**src/rtl/conv_share_arbiter.sv**
```systemverilog
// Round-robin share of one 4-bit binary<->Gray converter between two requesters.
// Optional per-requester completion counters enabled by defining CONV_OP_COUNT_EN.
module conv_share_arbiter #(
  parameter int unsigned SETTLE_CYC = 2
) (
  input  logic       clk,
  input  logic       rst_n,
  input  logic [1:0] req,
  input  logic [1:0] mode,
  input  logic [3:0] din0,
  input  logic [3:0] din1,
  output logic [1:0] ack,
  output logic [3:0] dout,
  output logic       busy,
  output logic       owner
`ifdef CONV_OP_COUNT_EN
  ,
  output logic [7:0] cnt0,
  output logic [7:0] cnt1
`endif
);

  typedef enum logic [1:0] {StIdle, StSettle, StDone} state_e;

  state_e     state_q, state_d;
  logic [3:0] cnt_q;
  logic [3:0] op_q;
  logic       mode_q;
  logic       last_q;
  logic       owner_q;
  logic [1:0] ack_q;
  logic [3:0] dout_q;

  logic       grant;
  logic       grant_idx;
  logic       capture;
  logic [3:0] b2g;
  logic [3:0] g2b;
  logic [3:0] conv_res;

  // On a tie the requester that was not served last wins.
  assign grant_idx = (req == 2'b11) ? ~last_q : req[1];

  // Converter only ever sees the latched operand.
  assign b2g      = op_q ^ {1'b0, op_q[3:1]};
  assign g2b[3]   = op_q[3];
  assign g2b[2]   = g2b[3] ^ op_q[2];
  assign g2b[1]   = g2b[2] ^ op_q[1];
  assign g2b[0]   = g2b[1] ^ op_q[0];
  assign conv_res = mode_q ? g2b : b2g;

  always_ff @(posedge clk or negedge rst_n) begin
    if (!rst_n) begin
      state_q <= StIdle;
    end else begin
      state_q <= state_d;
    end
  end

  always_comb begin
    state_d = state_q;
    unique case (state_q)
      StIdle:   if (req != 2'b00) state_d = StSettle;
      StSettle: if (cnt_q == 4'd0) state_d = StDone;
      StDone:   state_d = StIdle;
      default:  state_d = StIdle;
    endcase
  end

  always_comb begin
    grant   = 1'b0;
    capture = 1'b0;
    busy    = 1'b0;
    unique case (state_q)
      StIdle:   grant = (req != 2'b00);
      StSettle: begin
        busy    = 1'b1;
        capture = (cnt_q == 4'd0);
      end
      StDone:   busy = 1'b1;
      default:  busy = 1'b0;
    endcase
  end

  always_ff @(posedge clk or negedge rst_n) begin
    if (!rst_n) begin
      cnt_q   <= 4'd0;
      op_q    <= 4'd0;
      mode_q  <= 1'b0;
      last_q  <= 1'b1;
      owner_q <= 1'b0;
      ack_q   <= 2'b00;
      dout_q  <= 4'd0;
    end else begin
      ack_q <= 2'b00;
      if (grant) begin
        op_q    <= grant_idx ? din1 : din0;
        mode_q  <= mode[grant_idx];
        owner_q <= grant_idx;
        last_q  <= grant_idx;
        cnt_q   <= 4'(SETTLE_CYC - 1);
      end else if (capture) begin
        dout_q <= conv_res;
        ack_q  <= owner_q ? 2'b10 : 2'b01;
      end else if (state_q == StSettle) begin
        cnt_q <= cnt_q - 4'd1;
      end
    end
  end

  assign ack   = ack_q;
  assign dout  = dout_q;
  assign owner = owner_q;

`ifdef CONV_OP_COUNT_EN
  logic [7:0] cnt0_q, cnt1_q;

  always_ff @(posedge clk or negedge rst_n) begin
    if (!rst_n) begin
      cnt0_q <= 8'd0;
      cnt1_q <= 8'd0;
    end else if (capture) begin
      if (!owner_q && cnt0_q != 8'hff) cnt0_q <= cnt0_q + 8'd1;
      if (owner_q && cnt1_q != 8'hff)  cnt1_q <= cnt1_q + 8'd1;
    end
  end

  assign cnt0 = cnt0_q;
  assign cnt1 = cnt1_q;
`endif

endmodule

```
**config.mk**
```make
export PLATFORM = ihp-sg13g2
export DESIGN_NAME = conv_share_arbiter
export DESIGN_NICKNAME = d
export VERILOG_FILES = /design/src/rtl/conv_share_arbiter.sv
export SDC_FILE = /design/constraint.sdc
export NUM_CORES = 1
export LEC_CHECK = 0
export BUFFER_PORTS_ARGS = -buffer_cell sg13g2_buf_2
export CAP_MARGIN = 20
export CORE_AREA = 18 18 81 84
export DETAILED_ROUTE_END_ITERATION = 6
export DIE_AREA = 0 0 99 102
export PLACE_DENSITY_LB_ADDON = 0.15
export SETUP_SLACK_MARGIN = 0.3
export SYNTH_ARGS = -nofsm -noshare
export SYNTH_HDL_FRONTEND = slang
export SYNTH_SLANG_ARGS = --single-unit
```
**constraint.sdc**
```tcl
create_clock -name clk -period 1.6 [get_ports clk]
set_input_delay 0.08 -clock clk [delete_from_list [all_inputs] [get_ports clk]]
set_output_delay 0.08 -clock clk [all_outputs]
set_load 0.02 [all_outputs]
```
==> impl_results.md, run 1 <==
* Portion of the post-synthesis area used by sequential elements at 60.2%
* Leakage dissipation at 146 nW
* Unrepaired setup endpoints after global routing: no
* DRT Metal2 WL at 1.09 mm
* Share of synthesized area spent on multiplexers at 7.16%
* Clock transition at the register clock pins on the worst setup and hold paths after CTS at 60 ps
* Post-synthesis average cell area at 20.1 um^2
* Combined flip-flop and latch cell area at 931 um^2
* Skew-Pair Late Insertion Delay at 190 ps
* Wire length of the first global-routing pass at 3.76 mm
* Post-route setup slack at 621 ps
* Share of the synthesized netlist area taken by xor and xnor gates at 5.63%
* CTS Buffer Depth at 2
* Final Instance Area at 0.00180 mm^2
* Worst clock skew on the final layout at 8.16 ps
* Fraction of layout cells with a size suffix above 1 at 29.2%
* Fin Setup TNS at 0 ps
* Multi-input combinational cell area at 608 um^2
* Worst EP arrival at 1050 ps
* Boundary pin count at 22
* Yosys Warn Count at 1
* Total routing resource utilization after global routing at 3.69%
* Number of nets produced by synthesis at 91
* Clock root buffer: sg13g2_buf_2
* Measured slew at the worst slew-check pin at 280 ps
* Largest net degree at the start of global routing at 9
* Tapcell count at 0
* Cell-by-cell listing of the critical path: nand2b_2 > nor2_2 > nor2b_2 > mux2_1
* Cells after synthesis at 77
* Overflow left after global routing at 0
* Routed WL at 2.44 mm
* Worst Path Max Fanout at 7
* Most used flip-flop cell after synthesis: sg13g2_dfrbpq_1
* Area fraction in and, or, nand and nor cells after synthesis at 19.6%
* Worst VDD drop at 4.30 mV
* RD Place Congestion at 0.514
* Run status: finished clean
* Number of DRC markers in iteration 0 at 33
* Number of flip-flops and latches in the synthesized netlist at 19
* Detail-routed via count per cell at 5.72
* Nets at 121
* Total Metal4 wirelength after detailed routing at 16 um
* Area growth from synthesis to final layout at 16.5%
* Detail Route Antenna Nets at 0
* Total of endpoints with negative setup slack in the final report at 0
* Antenna diode count at 0
* Tmin final at 979 ps
* Final hold violation count at 0
* Worst-case setup slack after placement at 635 ps
* Placed standard-cell area at 0.00175 mm^2
* Overall die area at 0.0101 mm^2
* Standard cell core area at 0.00401 mm^2
* Post-route fraction of the period consumed by the critical path at 61.2%
* Synthesized-area fraction occupied by ao, oa, aoi and oai cells at 6.91%
* Count of instances resized after the clock tree is built at 0
* Number of sinks on the clock net at 19
* Effective utilization at floorplan at 38.6%
* Max Fclk at 1.02 GHz
* DR vias at 606
* Average wire per cell in the routed design at 23.0 um
* Worst hold slack after final layout at 76.7 ps
* Max capacitance violation total at 0
* Number of buffers added for setup after CTS at 0
* Fill cell instance count of the final layout at 249
* Die Y at 102 um
* Dominant combinational cell family by area after synthesis: simple AND/OR/NAND/NOR gates
* Netlist Area Pre-Place at 0.00155 mm^2
* Synth cell types at 21
* Via count of the first global-routing pass at 633
* Path type of the worst min-delay path: in2async
* First-pass DRT Iterations at 4
* CTS H-tree lvls at 2
* Floorplan row count at 17
* Metal3 WL post-DR at 1.33 mm
* Crit path kind: reg2reg
* Req. time, crit path at 1670 ps
* Number of buffers added to fix hold violations after cts at 0
* Rel. slew slack at 88.9%
* Buffers on Ports at 21
* HPWL after detailed placement at 1.92 mm
* Width of the die at 99 um
* Type of destination of the critical path: register
* Total power at 1.67 mW
* PD cells at 925 mW/mm^2
* Startpoint kind of the worst setup timing path: register
* Number of max-fanout violations in the final report at 0
* Number of antenna violations at the first check in global routing at 0
* CTS tree: done
* Crit-path max cell delay at 220 ps
* DRC Markers at 0
* Count of final max-slew check failures at 0
* Number of buffers created by CTS at 5
* Slowest stage cell on the critical path: sg13g2_nor2b_2
-- report_power, final --
group,total [mW],switching [mW],internal [mW]
clock,0.161,0.0967,0.0639
combinational,0.520,0.254,0.266
sequential,0.987,0.0799,0.907
total,1.67,0.431,1.24
-- path summary, 6_finish.rpt --
path,start,end,depth (start not counted),slack [ps]
max in group asynchronous,rst_n,dout[1],2,1210
worst min register to register,owner,ack[0],1,280
worst max-delay path,state_q[1],dout[3],4,620
min in group clk,din0[3],op_q[3],3,80
worst min-delay path,rst_n,op_q[1],1,80
worst max register to register,state_q[1],dout[3],4,620
-- layout make-up --
class / count / area share (%)
clock inverters: 1 / 0.302
repair buffers: 24 / 11.8
clock buffers: 5 / 2.52
multi-input cells: 57 / 33.7
flip-flops and latches: 19 / 51.7
-- per-stage QoR --
stage | util, % | instances
2_1_floorplan | - | 77
3_3_place_gp | 43.7 | 100
3_5_place_dp | 43.7 | 100
4_1_cts | 44.9 | 106
5_1_grt | 44.9 | 106
6_report | 44.9 | 106
-- kinds of logic after synthesis --
| logic type | Yosys count |
|---|---|
| buffers and inverters | 1 |
| xor gates and xnor gates | 6 |
| and+or+nand+nor | 35 |
| AOI/OAI and AO/OA | 10 |
| muxes | 6 |
| DFF | 19 |
-- synthesized netlist by cell type (2+ instances only) --
| cell type | n | share of area (%) |
|---|---|---|
| sg13g2_and2_1 | 3 | 1.8 |
| sg13g2_xor2_1 | 4 | 3.8 |
| sg13g2_nor2_1 | 5 | 2.3 |
| sg13g2_nand2_1 | 16 | 7.5 |
| sg13g2_xnor2_1 | 2 | 1.9 |
| sg13g2_and3_1 | 2 | 1.6 |
| sg13g2_a22oi_1 | 5 | 3.5 |
| sg13g2_a21o_1 | 2 | 1.6 |
| sg13g2_mux2_1 | 5 | 5.9 |
| sg13g2_nand2b_2 | 2 | 1.9 |
| sg13g2_dfrbpq_1 | 19 | 60 |
| sg13g2_nor2b_1 | 2 | 1.2 |
| sg13g2_o21ai_1 | 2 | 1.2 |
-- flip-flops by register name, indices dropped and copies added (netlist names) --
register	flops
ack	2
mode_q	1
owner	1
dout	4
state_q	2
op_q	4
last_q	1
cnt_q	4
-- routing by layer --
metal / track usage, % / share of wire, % / vias up
Metal1: - / - / 332
Metal2: 7.57 / 45 / 270
Metal3: 7.17 / 55 / 4
Metal4: 0 / 0.66 / 0
Metal5: 0 / 0 / -
-- critical path, delay by kind of cell, from the launching register on --
family | cells | cell delay (ps)
AND/OR/NAND/NOR | 3 | 470
flip-flops | 1 | 200
multiplexers | 1 | 190
-- cells in the final DEF (no fill, tap or decap) --
cell type        synthesis  routed
sg13g2_inv_1             0       1
sg13g2_nand2_1          16      16
sg13g2_and2_1            3       3
sg13g2_o21ai_1           2       2
sg13g2_a21oi_1           1       1
sg13g2_xnor2_1           2       2
sg13g2_dfrbpq_1         19      19
sg13g2_nand2b_2          2       2
sg13g2_buf_1             1       3
sg13g2_nor2b_1           2       2
sg13g2_mux2_2            1       1
sg13g2_nor2_2            1       1
sg13g2_nor3_1            1       1
sg13g2_a21o_1            2       2
sg13g2_nor2b_2           1       1
sg13g2_mux2_1            5       5
sg13g2_nand2b_1          1       1
sg13g2_buf_2             0      26
sg13g2_a22oi_1           5       5
sg13g2_nand3_1           1       1
sg13g2_and3_1            2       2
sg13g2_xor2_1            4       4
sg13g2_nor2_1            5       5
(Power assumes the default switching activity.)
==> run 2, diff against run 1 <==
==> constraint.sdc (replaced) <==
create_clock -name clk -period 0.95 [get_ports clk]
set_input_delay 0.0475 -clock clk [delete_from_list [all_inputs] [get_ports clk]]
set_output_delay 0.0475 -clock clk [all_outputs]
set_load 0.02 [all_outputs]
==> run 2 against run 1 <==
Register-to-register slack got worse by 560 ps. Hold slack got worse by 25 ps. Sequential share of layout area fell by 2.4 points. Non-clock buffer count rose by 10. Clock power rose by 73%. Wire length rose by 8.4%. Core utilization rose by 2.4 points.
==> impl_results.md, run 2 (synthesized netlist as in run 1, its figures left out) <==
* Cell-by-cell listing of the critical path: nand2b_2 > buf_1 > nor3_1 > mux2_1 > and2_1
* Worst Path Max Fanout at 2 (-5)
* Net switching fraction of the power at 26.7% (+0.84 points)
* DRC Markers at 0 (unchanged)
* Measured slew at the worst slew-check pin at 225 ps (-54.8 ps)
* Effective utilization at floorplan at 38.6% (unchanged)
* Worst VDD drop at 11.6 mV (+170%)
* Boundary pin count at 22 (unchanged)
* Area growth from synthesis to final layout at 22.9%
* Tmin final at 893 ps (-85.5 ps)
* Post-route setup slack at 56.9 ps (-565 ps)
* Fill cell instance count of the final layout at 245 (-1.6%)
* Total of endpoints with negative setup slack in the final report at 0 (unchanged)
* Number of DRC markers in iteration 0 at 48 (+45%)
* Type of destination of the critical path: register
* Total routing resource utilization after global routing at 4.05% (+0.35 points)
* Detail Route Antenna Nets at 0 (unchanged)
* Skew-Pair Late Insertion Delay at 190 ps (about the same)
* Max capacitance violation total at 0 (unchanged)
* Antenna diode count at 0 (unchanged)
* Die Y at 102 um (unchanged)
* Fraction of layout cells with a size suffix above 1 at 37.9% (+8.7 points)
* Seq pwr share at 56.4% (-2.8 points)
* Post-route fraction of the period consumed by the critical path at 94.0% (+33 points)
* Req. time, crit path at 1030 ps (-640 ps)
* Via count of the first global-routing pass at 716 (+13%)
* Slowest stage cell on the critical path: sg13g2_mux2_1
* Power Internal at 2.19 mW (+77%)
* Unrepaired setup endpoints after global routing: yes
* Fin cells at 116 (+9.4%)
* Average wire per cell in the routed design at 22.8 um (-0.99%)
* Combinational group share of total power at 34.3% (+3.1 points)
* Total power at 2.98 mW (+79%)
* HPWL after detailed placement at 1.98 mm (+3.3%)
* Routed WL at 2.65 mm (+8.4%)
* Nets at 131 (+8.3%)
* Worst clock skew on the final layout at 8.75 ps (+0.583 ps)
* Largest net degree at the start of global routing at 9 (unchanged)
* Clk network pwr share at 9.4% (-0.2 points)
* Buffers on Ports at 21 (unchanged)
* Max Fclk at 1.12 GHz (+9.6%)
* Clock root buffer: sg13g2_buf_2
* Worst EP arrival at 970 ps (-80 ps)
* Tapcell count at 0 (unchanged)
* Final Instance Area at 0.00190 mm^2 (+5.4%)
* Rel. slew slack at 91.0% (+2.2 points)
* Number of antenna violations at the first check in global routing at 0 (unchanged)
* Number of sinks on the clock net at 19 (unchanged)
* Standard cell core area at 0.00401 mm^2 (unchanged)
* Number of buffers created by CTS at 5 (unchanged)
* Run status: finished clean
* Startpoint kind of the worst setup timing path: register
* First-pass DRT Iterations at 4 (unchanged)
* Fin Setup TNS at 0 ps (unchanged)
* RD Place Congestion at 0.511 (-0.62%)
* Most frequent standard cell in the layout excluding fill and tap cells: sg13g2_buf_2
* Net switching power at 796 uW (+85%)
* Placed cells at 102 (+2.0%)
* Number of max-fanout violations in the final report at 0 (unchanged)
* Leakage dissipation at 141 nW (-3.4%)
* Crit-path max cell delay at 200 ps (-20 ps)
* CTS H-tree lvls at 2 (unchanged)
* Worst-case setup slack after placement at 51.5 ps (-583 ps)
* Crit path kind: reg2reg
* Detail-routed via count per cell at 5.61 (-1.8%)
* Overflow left after global routing at 0 (unchanged)
* Final hold violation count at 0 (unchanged)
* Wire length of the first global-routing pass at 4.27 mm (+14%)
* CTS Buffer Depth at 2 (unchanged)
* Floorplan row count at 17 (unchanged)
* Width of the die at 99 um (unchanged)
* Count of final max-slew check failures at 0 (unchanged)
* CTS tree: done
* DR vias at 651 (+7.4%)
* Path type of the worst min-delay path: in2reg
* Most frequent cells in the layout: sg13g2_buf_2, sg13g2_nand2_1, sg13g2_dfrbpq_1, sg13g2_buf_1
* Number of buffers added to fix hold violations after cts at 0 (unchanged)
* Clock transition at the register clock pins on the worst setup and hold paths after CTS at 60 ps (about the same)
* Overall die area at 0.0101 mm^2 (unchanged)
* Placed standard-cell area at 0.00177 mm^2 (+0.93%)
* PD cells at 1570 mW/mm^2 (+70%)
run 2: cell count changes in the layout (fill, tap and decap cells not counted):
cell             delta
sg13g2_nor2b_1      -1
sg13g2_dfrbpq_1     -3
sg13g2_nor2_2       +2
sg13g2_and3_2       +2
sg13g2_nor2_1       -2
sg13g2_buf_1        +5
sg13g2_nor2b_2      +1
sg13g2_buf_2        +5
sg13g2_dfrbpq_2     +3
sg13g2_and3_1       -2
run 2: worst paths after layout:
path,from,end,slack [ps],cells after the start
min reg2reg,owner,ack[0],290,1
max in group asynchronous,rst_n,ack[0],580,2
min in group asynchronous,rst_n,op_q[1],70,1
max,state_q[1],cnt_q[2],60,5
max reg2reg,state_q[1],cnt_q[2],60,5
min,din0[3],op_q[3],50,3
run 2: through the flow:
stage                     hold WS (ps)  util (%)
after floorplan                    145         -
after detailed placement           247      44.1
after CTS                         45.3      46.9
after global routing              34.5      47.4
after global placement             241      44.1
final                             51.7      47.4
run 2: worst max-delay path: cells and delay by family, from the launching register on:
family	cells	cell delay [ps]
AND/OR/NAND/NOR	3	320
buffers and inverters	1	80
flip-flops	1	190
multiplexers	1	200
run 2: cell type report:
type                    count  area [um^2]  area share (%)
multi-input cells          57          619            32.6
clock buffers               5         45.4            2.39
repair buffers             34          294            15.5
flip-flops and latches     19          936            49.3
clock inverters             1         5.44           0.287
run 2: timing repair:
| action | in CTS | in global routing |
|---|---|---|
| pin swaps | 2 | 1 |
| setup endpoints to repair | 20 | 21 |
| setup buffers | 6 | 2 |
| resized for setup | 8 | 2 |
run 2: power groups by stage:
stage	sequential [mW]	clock, mW	combinational, mW
after global placement	1.69	0	0.903
final	1.68	0.279	1.02
after floorplan	1.73	0	0.583
after global routing	1.72	0.329	1.13
after CTS	1.68	0.288	1.01
after detailed placement	1.69	0	0.921
run 2: per-layer routing:
metal   wire length, um  global-route usage [%]  vias to the layer above
Metal5               10                       0                        -
Metal4               23                       0                        4
Metal3             1280                    6.84                       11
Metal2             1330                    9.59                      282
Metal1                -                       -                      354
==> run 3, diff against run 2 <==
--- a/config.mk
+++ b/config.mk
@@ -5,13 +5,13 @@
 export SDC_FILE = /design/constraint.sdc
 export NUM_CORES = 1
 export LEC_CHECK = 0
-export BUFFER_PORTS_ARGS = -buffer_cell sg13g2_buf_2
 export CAP_MARGIN = 20
 export CORE_AREA = 18 18 81 84
 export DETAILED_ROUTE_END_ITERATION = 6
 export DIE_AREA = 0 0 99 102
+export DONT_BUFFER_PORTS = 1
 export PLACE_DENSITY_LB_ADDON = 0.15
-export SETUP_SLACK_MARGIN = 0.3
+export SETUP_SLACK_MARGIN = 0.5
 export SYNTH_ARGS = -nofsm -noshare
 export SYNTH_HDL_FRONTEND = slang
 export SYNTH_SLANG_ARGS = --single-unit
==> run 3 against run 2 <==
The flow now finishes with violations (hold timing). Cell count shrank 19%. Non-clock buffer count shrank 22. Hold slack worse by 100 ps. Via count shrank 13%. Design area down 9.9%. Maximum frequency increased by 2.4%. Clock skew shrank 0.87 ps. Highest routed layer is now Metal4. Total power down 3.8%. Core utilization decreased by 4.7 points. Worst setup slack improved by 21 ps. First-iteration DRC count decreased by 2.1%. Register-to-register slack better by 20 ps.
==> impl_results.md, run 3 (synthesized netlist as in run 1, its figures left out) <==
* CTS Buffer Depth at 2 (unchanged)
* Violated checks: hold timing
* Most frequent standard cell in the layout excluding fill and tap cells: sg13g2_nand2_1
* Nets at 109 (-17%)
* Net switching power at 757 uW (-4.9%)
* Rel. slew slack at 91.2% (+0.14 points)
* Tapcell count at 0 (unchanged)
* Number of sinks on the clock net at 19 (unchanged)
* Number of buffers created by CTS at 5 (unchanged)
* Via count of the first global-routing pass at 632 (-12%)
* Largest net degree at the start of global routing at 20 (+11)
* Boundary pin count at 22 (unchanged)
* Routed WL at 2.55 mm (-3.8%)
* Leakage dissipation at 148 nW (+5.3%)
* Total of endpoints with negative setup slack in the final report at 0 (unchanged)
* Overflow left after global routing at 0 (unchanged)
* Worst clock skew on the final layout at 7.88 ps (-0.865 ps)
* Detail-routed via count per cell at 6.04 (+7.7%)
* Worst VDD drop at 7.27 mV (-38%)
* Average wire per cell in the routed design at 27.1 um (+19%)
* Clk network pwr share at 9.7% (+0.3 points)
* Total power at 2.87 mW (-3.8%)
* HPWL after detailed placement at 1.82 mm (-8.1%)
* Clock transition at the register clock pins on the worst setup and hold paths after CTS at 60 ps (about the same)
* Max Fclk at 1.15 GHz (+2.4%)
* Power Internal at 2.11 mW (-3.5%)
* Crit path kind: reg2reg
* Post-route fraction of the period consumed by the critical path at 91.8% (-2.2 points)
* Req. time, crit path at 1020 ps (about the same)
* Area growth from synthesis to final layout at 10.7%
* Total routing resource utilization after global routing at 3.92% (-0.13 points)
* DRC Markers at 0 (unchanged)
* Worst hold slack after final layout at -52.8 ps (-104 ps)
* Unrepaired setup endpoints after global routing: yes
* Floorplan row count at 17 (unchanged)
* Antenna diode count at 0 (unchanged)
* Effective utilization at floorplan at 38.6% (unchanged)
* Number of DRC markers in iteration 0 at 47 (-2.1%)
* Post-route setup slack at 77.6 ps (+20.7 ps)
* RD Place Congestion at 0.493 (-3.5%)
* Wire length of the first global-routing pass at 3.95 mm (-7.4%)
* Seq pwr share at 62.4% (+6.0 points)
* CTS tree: done
* Count of final max-slew check failures at 0 (unchanged)
* Measured slew at the worst slew-check pin at 221 ps (-3.40 ps)
* Fraction of layout cells with a size suffix above 1 at 29.8% (-8.1 points)
* CTS H-tree lvls at 2 (unchanged)
* Placed cells at 79 (-23%)
* Max capacitance violation total at 0 (unchanged)
* Number of max-fanout violations in the final report at 0 (unchanged)
* Skew-Pair Late Insertion Delay at 190 ps (about the same)
* Final Instance Area at 0.00171 mm^2 (-9.9%)
* Final hold violation count at 24 (+24)
* First-pass DRT Iterations at 4 (unchanged)
* Worst-case setup slack after placement at 53.6 ps (+2.16 ps)
* Combinational group share of total power at 27.9% (-6.4 points)
* Standard cell core area at 0.00401 mm^2 (unchanged)
* Clock root buffer: sg13g2_buf_2
* DR vias at 568 (-13%)
* Placed standard-cell area at 0.00156 mm^2 (-12%)
* Width of the die at 99 um (unchanged)
* Most frequent cells in the layout: sg13g2_nand2_1, sg13g2_dfrbpq_1, sg13g2_dfrbpq_2, sg13g2_buf_2, sg13g2_buf_1
* Run status: finished with violations
* Worst EP arrival at 950 ps (-20 ps)
* Fin Setup TNS at 0 ps (unchanged)
* Path type of the worst min-delay path: in2async
* Buffers on Ports at 0 (-100%)
* Net switching fraction of the power at 26.4% (-0.28 points)
* PD cells at 1680 mW/mm^2 (+6.8%)
* Type of destination of the critical path: register
* Core Util, Final at 42.7% (-4.7 points)
* Startpoint kind of the worst setup timing path: register
* Fin cells at 94 (-19%)
* Die Y at 102 um (unchanged)
* Number of antenna violations at the first check in global routing at 0 (unchanged)
* Worst Path Max Fanout at 7 (+5)
* Tmin final at 872 ps (-20.7 ps)
* Overall die area at 0.0101 mm^2 (unchanged)
* Detail Route Antenna Nets at 0 (unchanged)
## run 3: power by group through the flow
stage,Clock [mW],Sequential (mW),Combinational (mW)
2_1_floorplan,0,1.73,0.583
3_3_place_gp,0,1.78,0.684
3_5_place_dp,0,1.79,0.692
4_1_cts,0.284,1.80,0.773
5_1_grt,0.326,1.83,0.882
6_report,0.278,1.79,0.799
## run 3: cell type report
cell class | instances | area, um^2
clock inverter | 1 | 5.44
timing repair buffer | 12 | 94.3
fill | 260 | 2300
multi-input combinational | 57 | 619
clock buffer | 5 | 45.4
sequential | 19 | 947
## run 3: final timing paths
check                           start      end  slack [ps]  cells past startpoint
setup / recovery           state_q[1]  dout[3]          80                      4
hold / removal                  rst_n   last_q         -50                      0
setup reg to reg           state_q[1]  dout[3]          80                      4
hold reg to reg               op_q[0]  op_q[0]         300                      2
max in group asynchronous       rst_n  dout[1]         970                      0
min in group clk              din0[1]  op_q[1]         -20                      2
## run 3: worst max-delay path, cell delays in order, from the launching register on
cell and delay [ps]:
sg13g2_dfrbpq_2 190, sg13g2_nand2b_2 120, sg13g2_nor2_2 60, sg13g2_nor2b_2 190
sg13g2_mux2_1 200
## run 3: layer usage
layer | global-route usage (%) | up-vias | wire length, um
Metal1 | - | 307 | -
Metal4 | 0 | 0 | 11
Metal3 | 6.84 | 4 | 1270
Metal2 | 9.03 | 257 | 1260
Metal5 | 0 | - | 0
## run 3: repair_timing
action,4_1_cts,5_1_grt
endpoints found under the setup margin,27,27
pin swaps,3,1
setup buffers,6,3
endpoints found under the hold margin,24,24
gates resized for setup,13,2
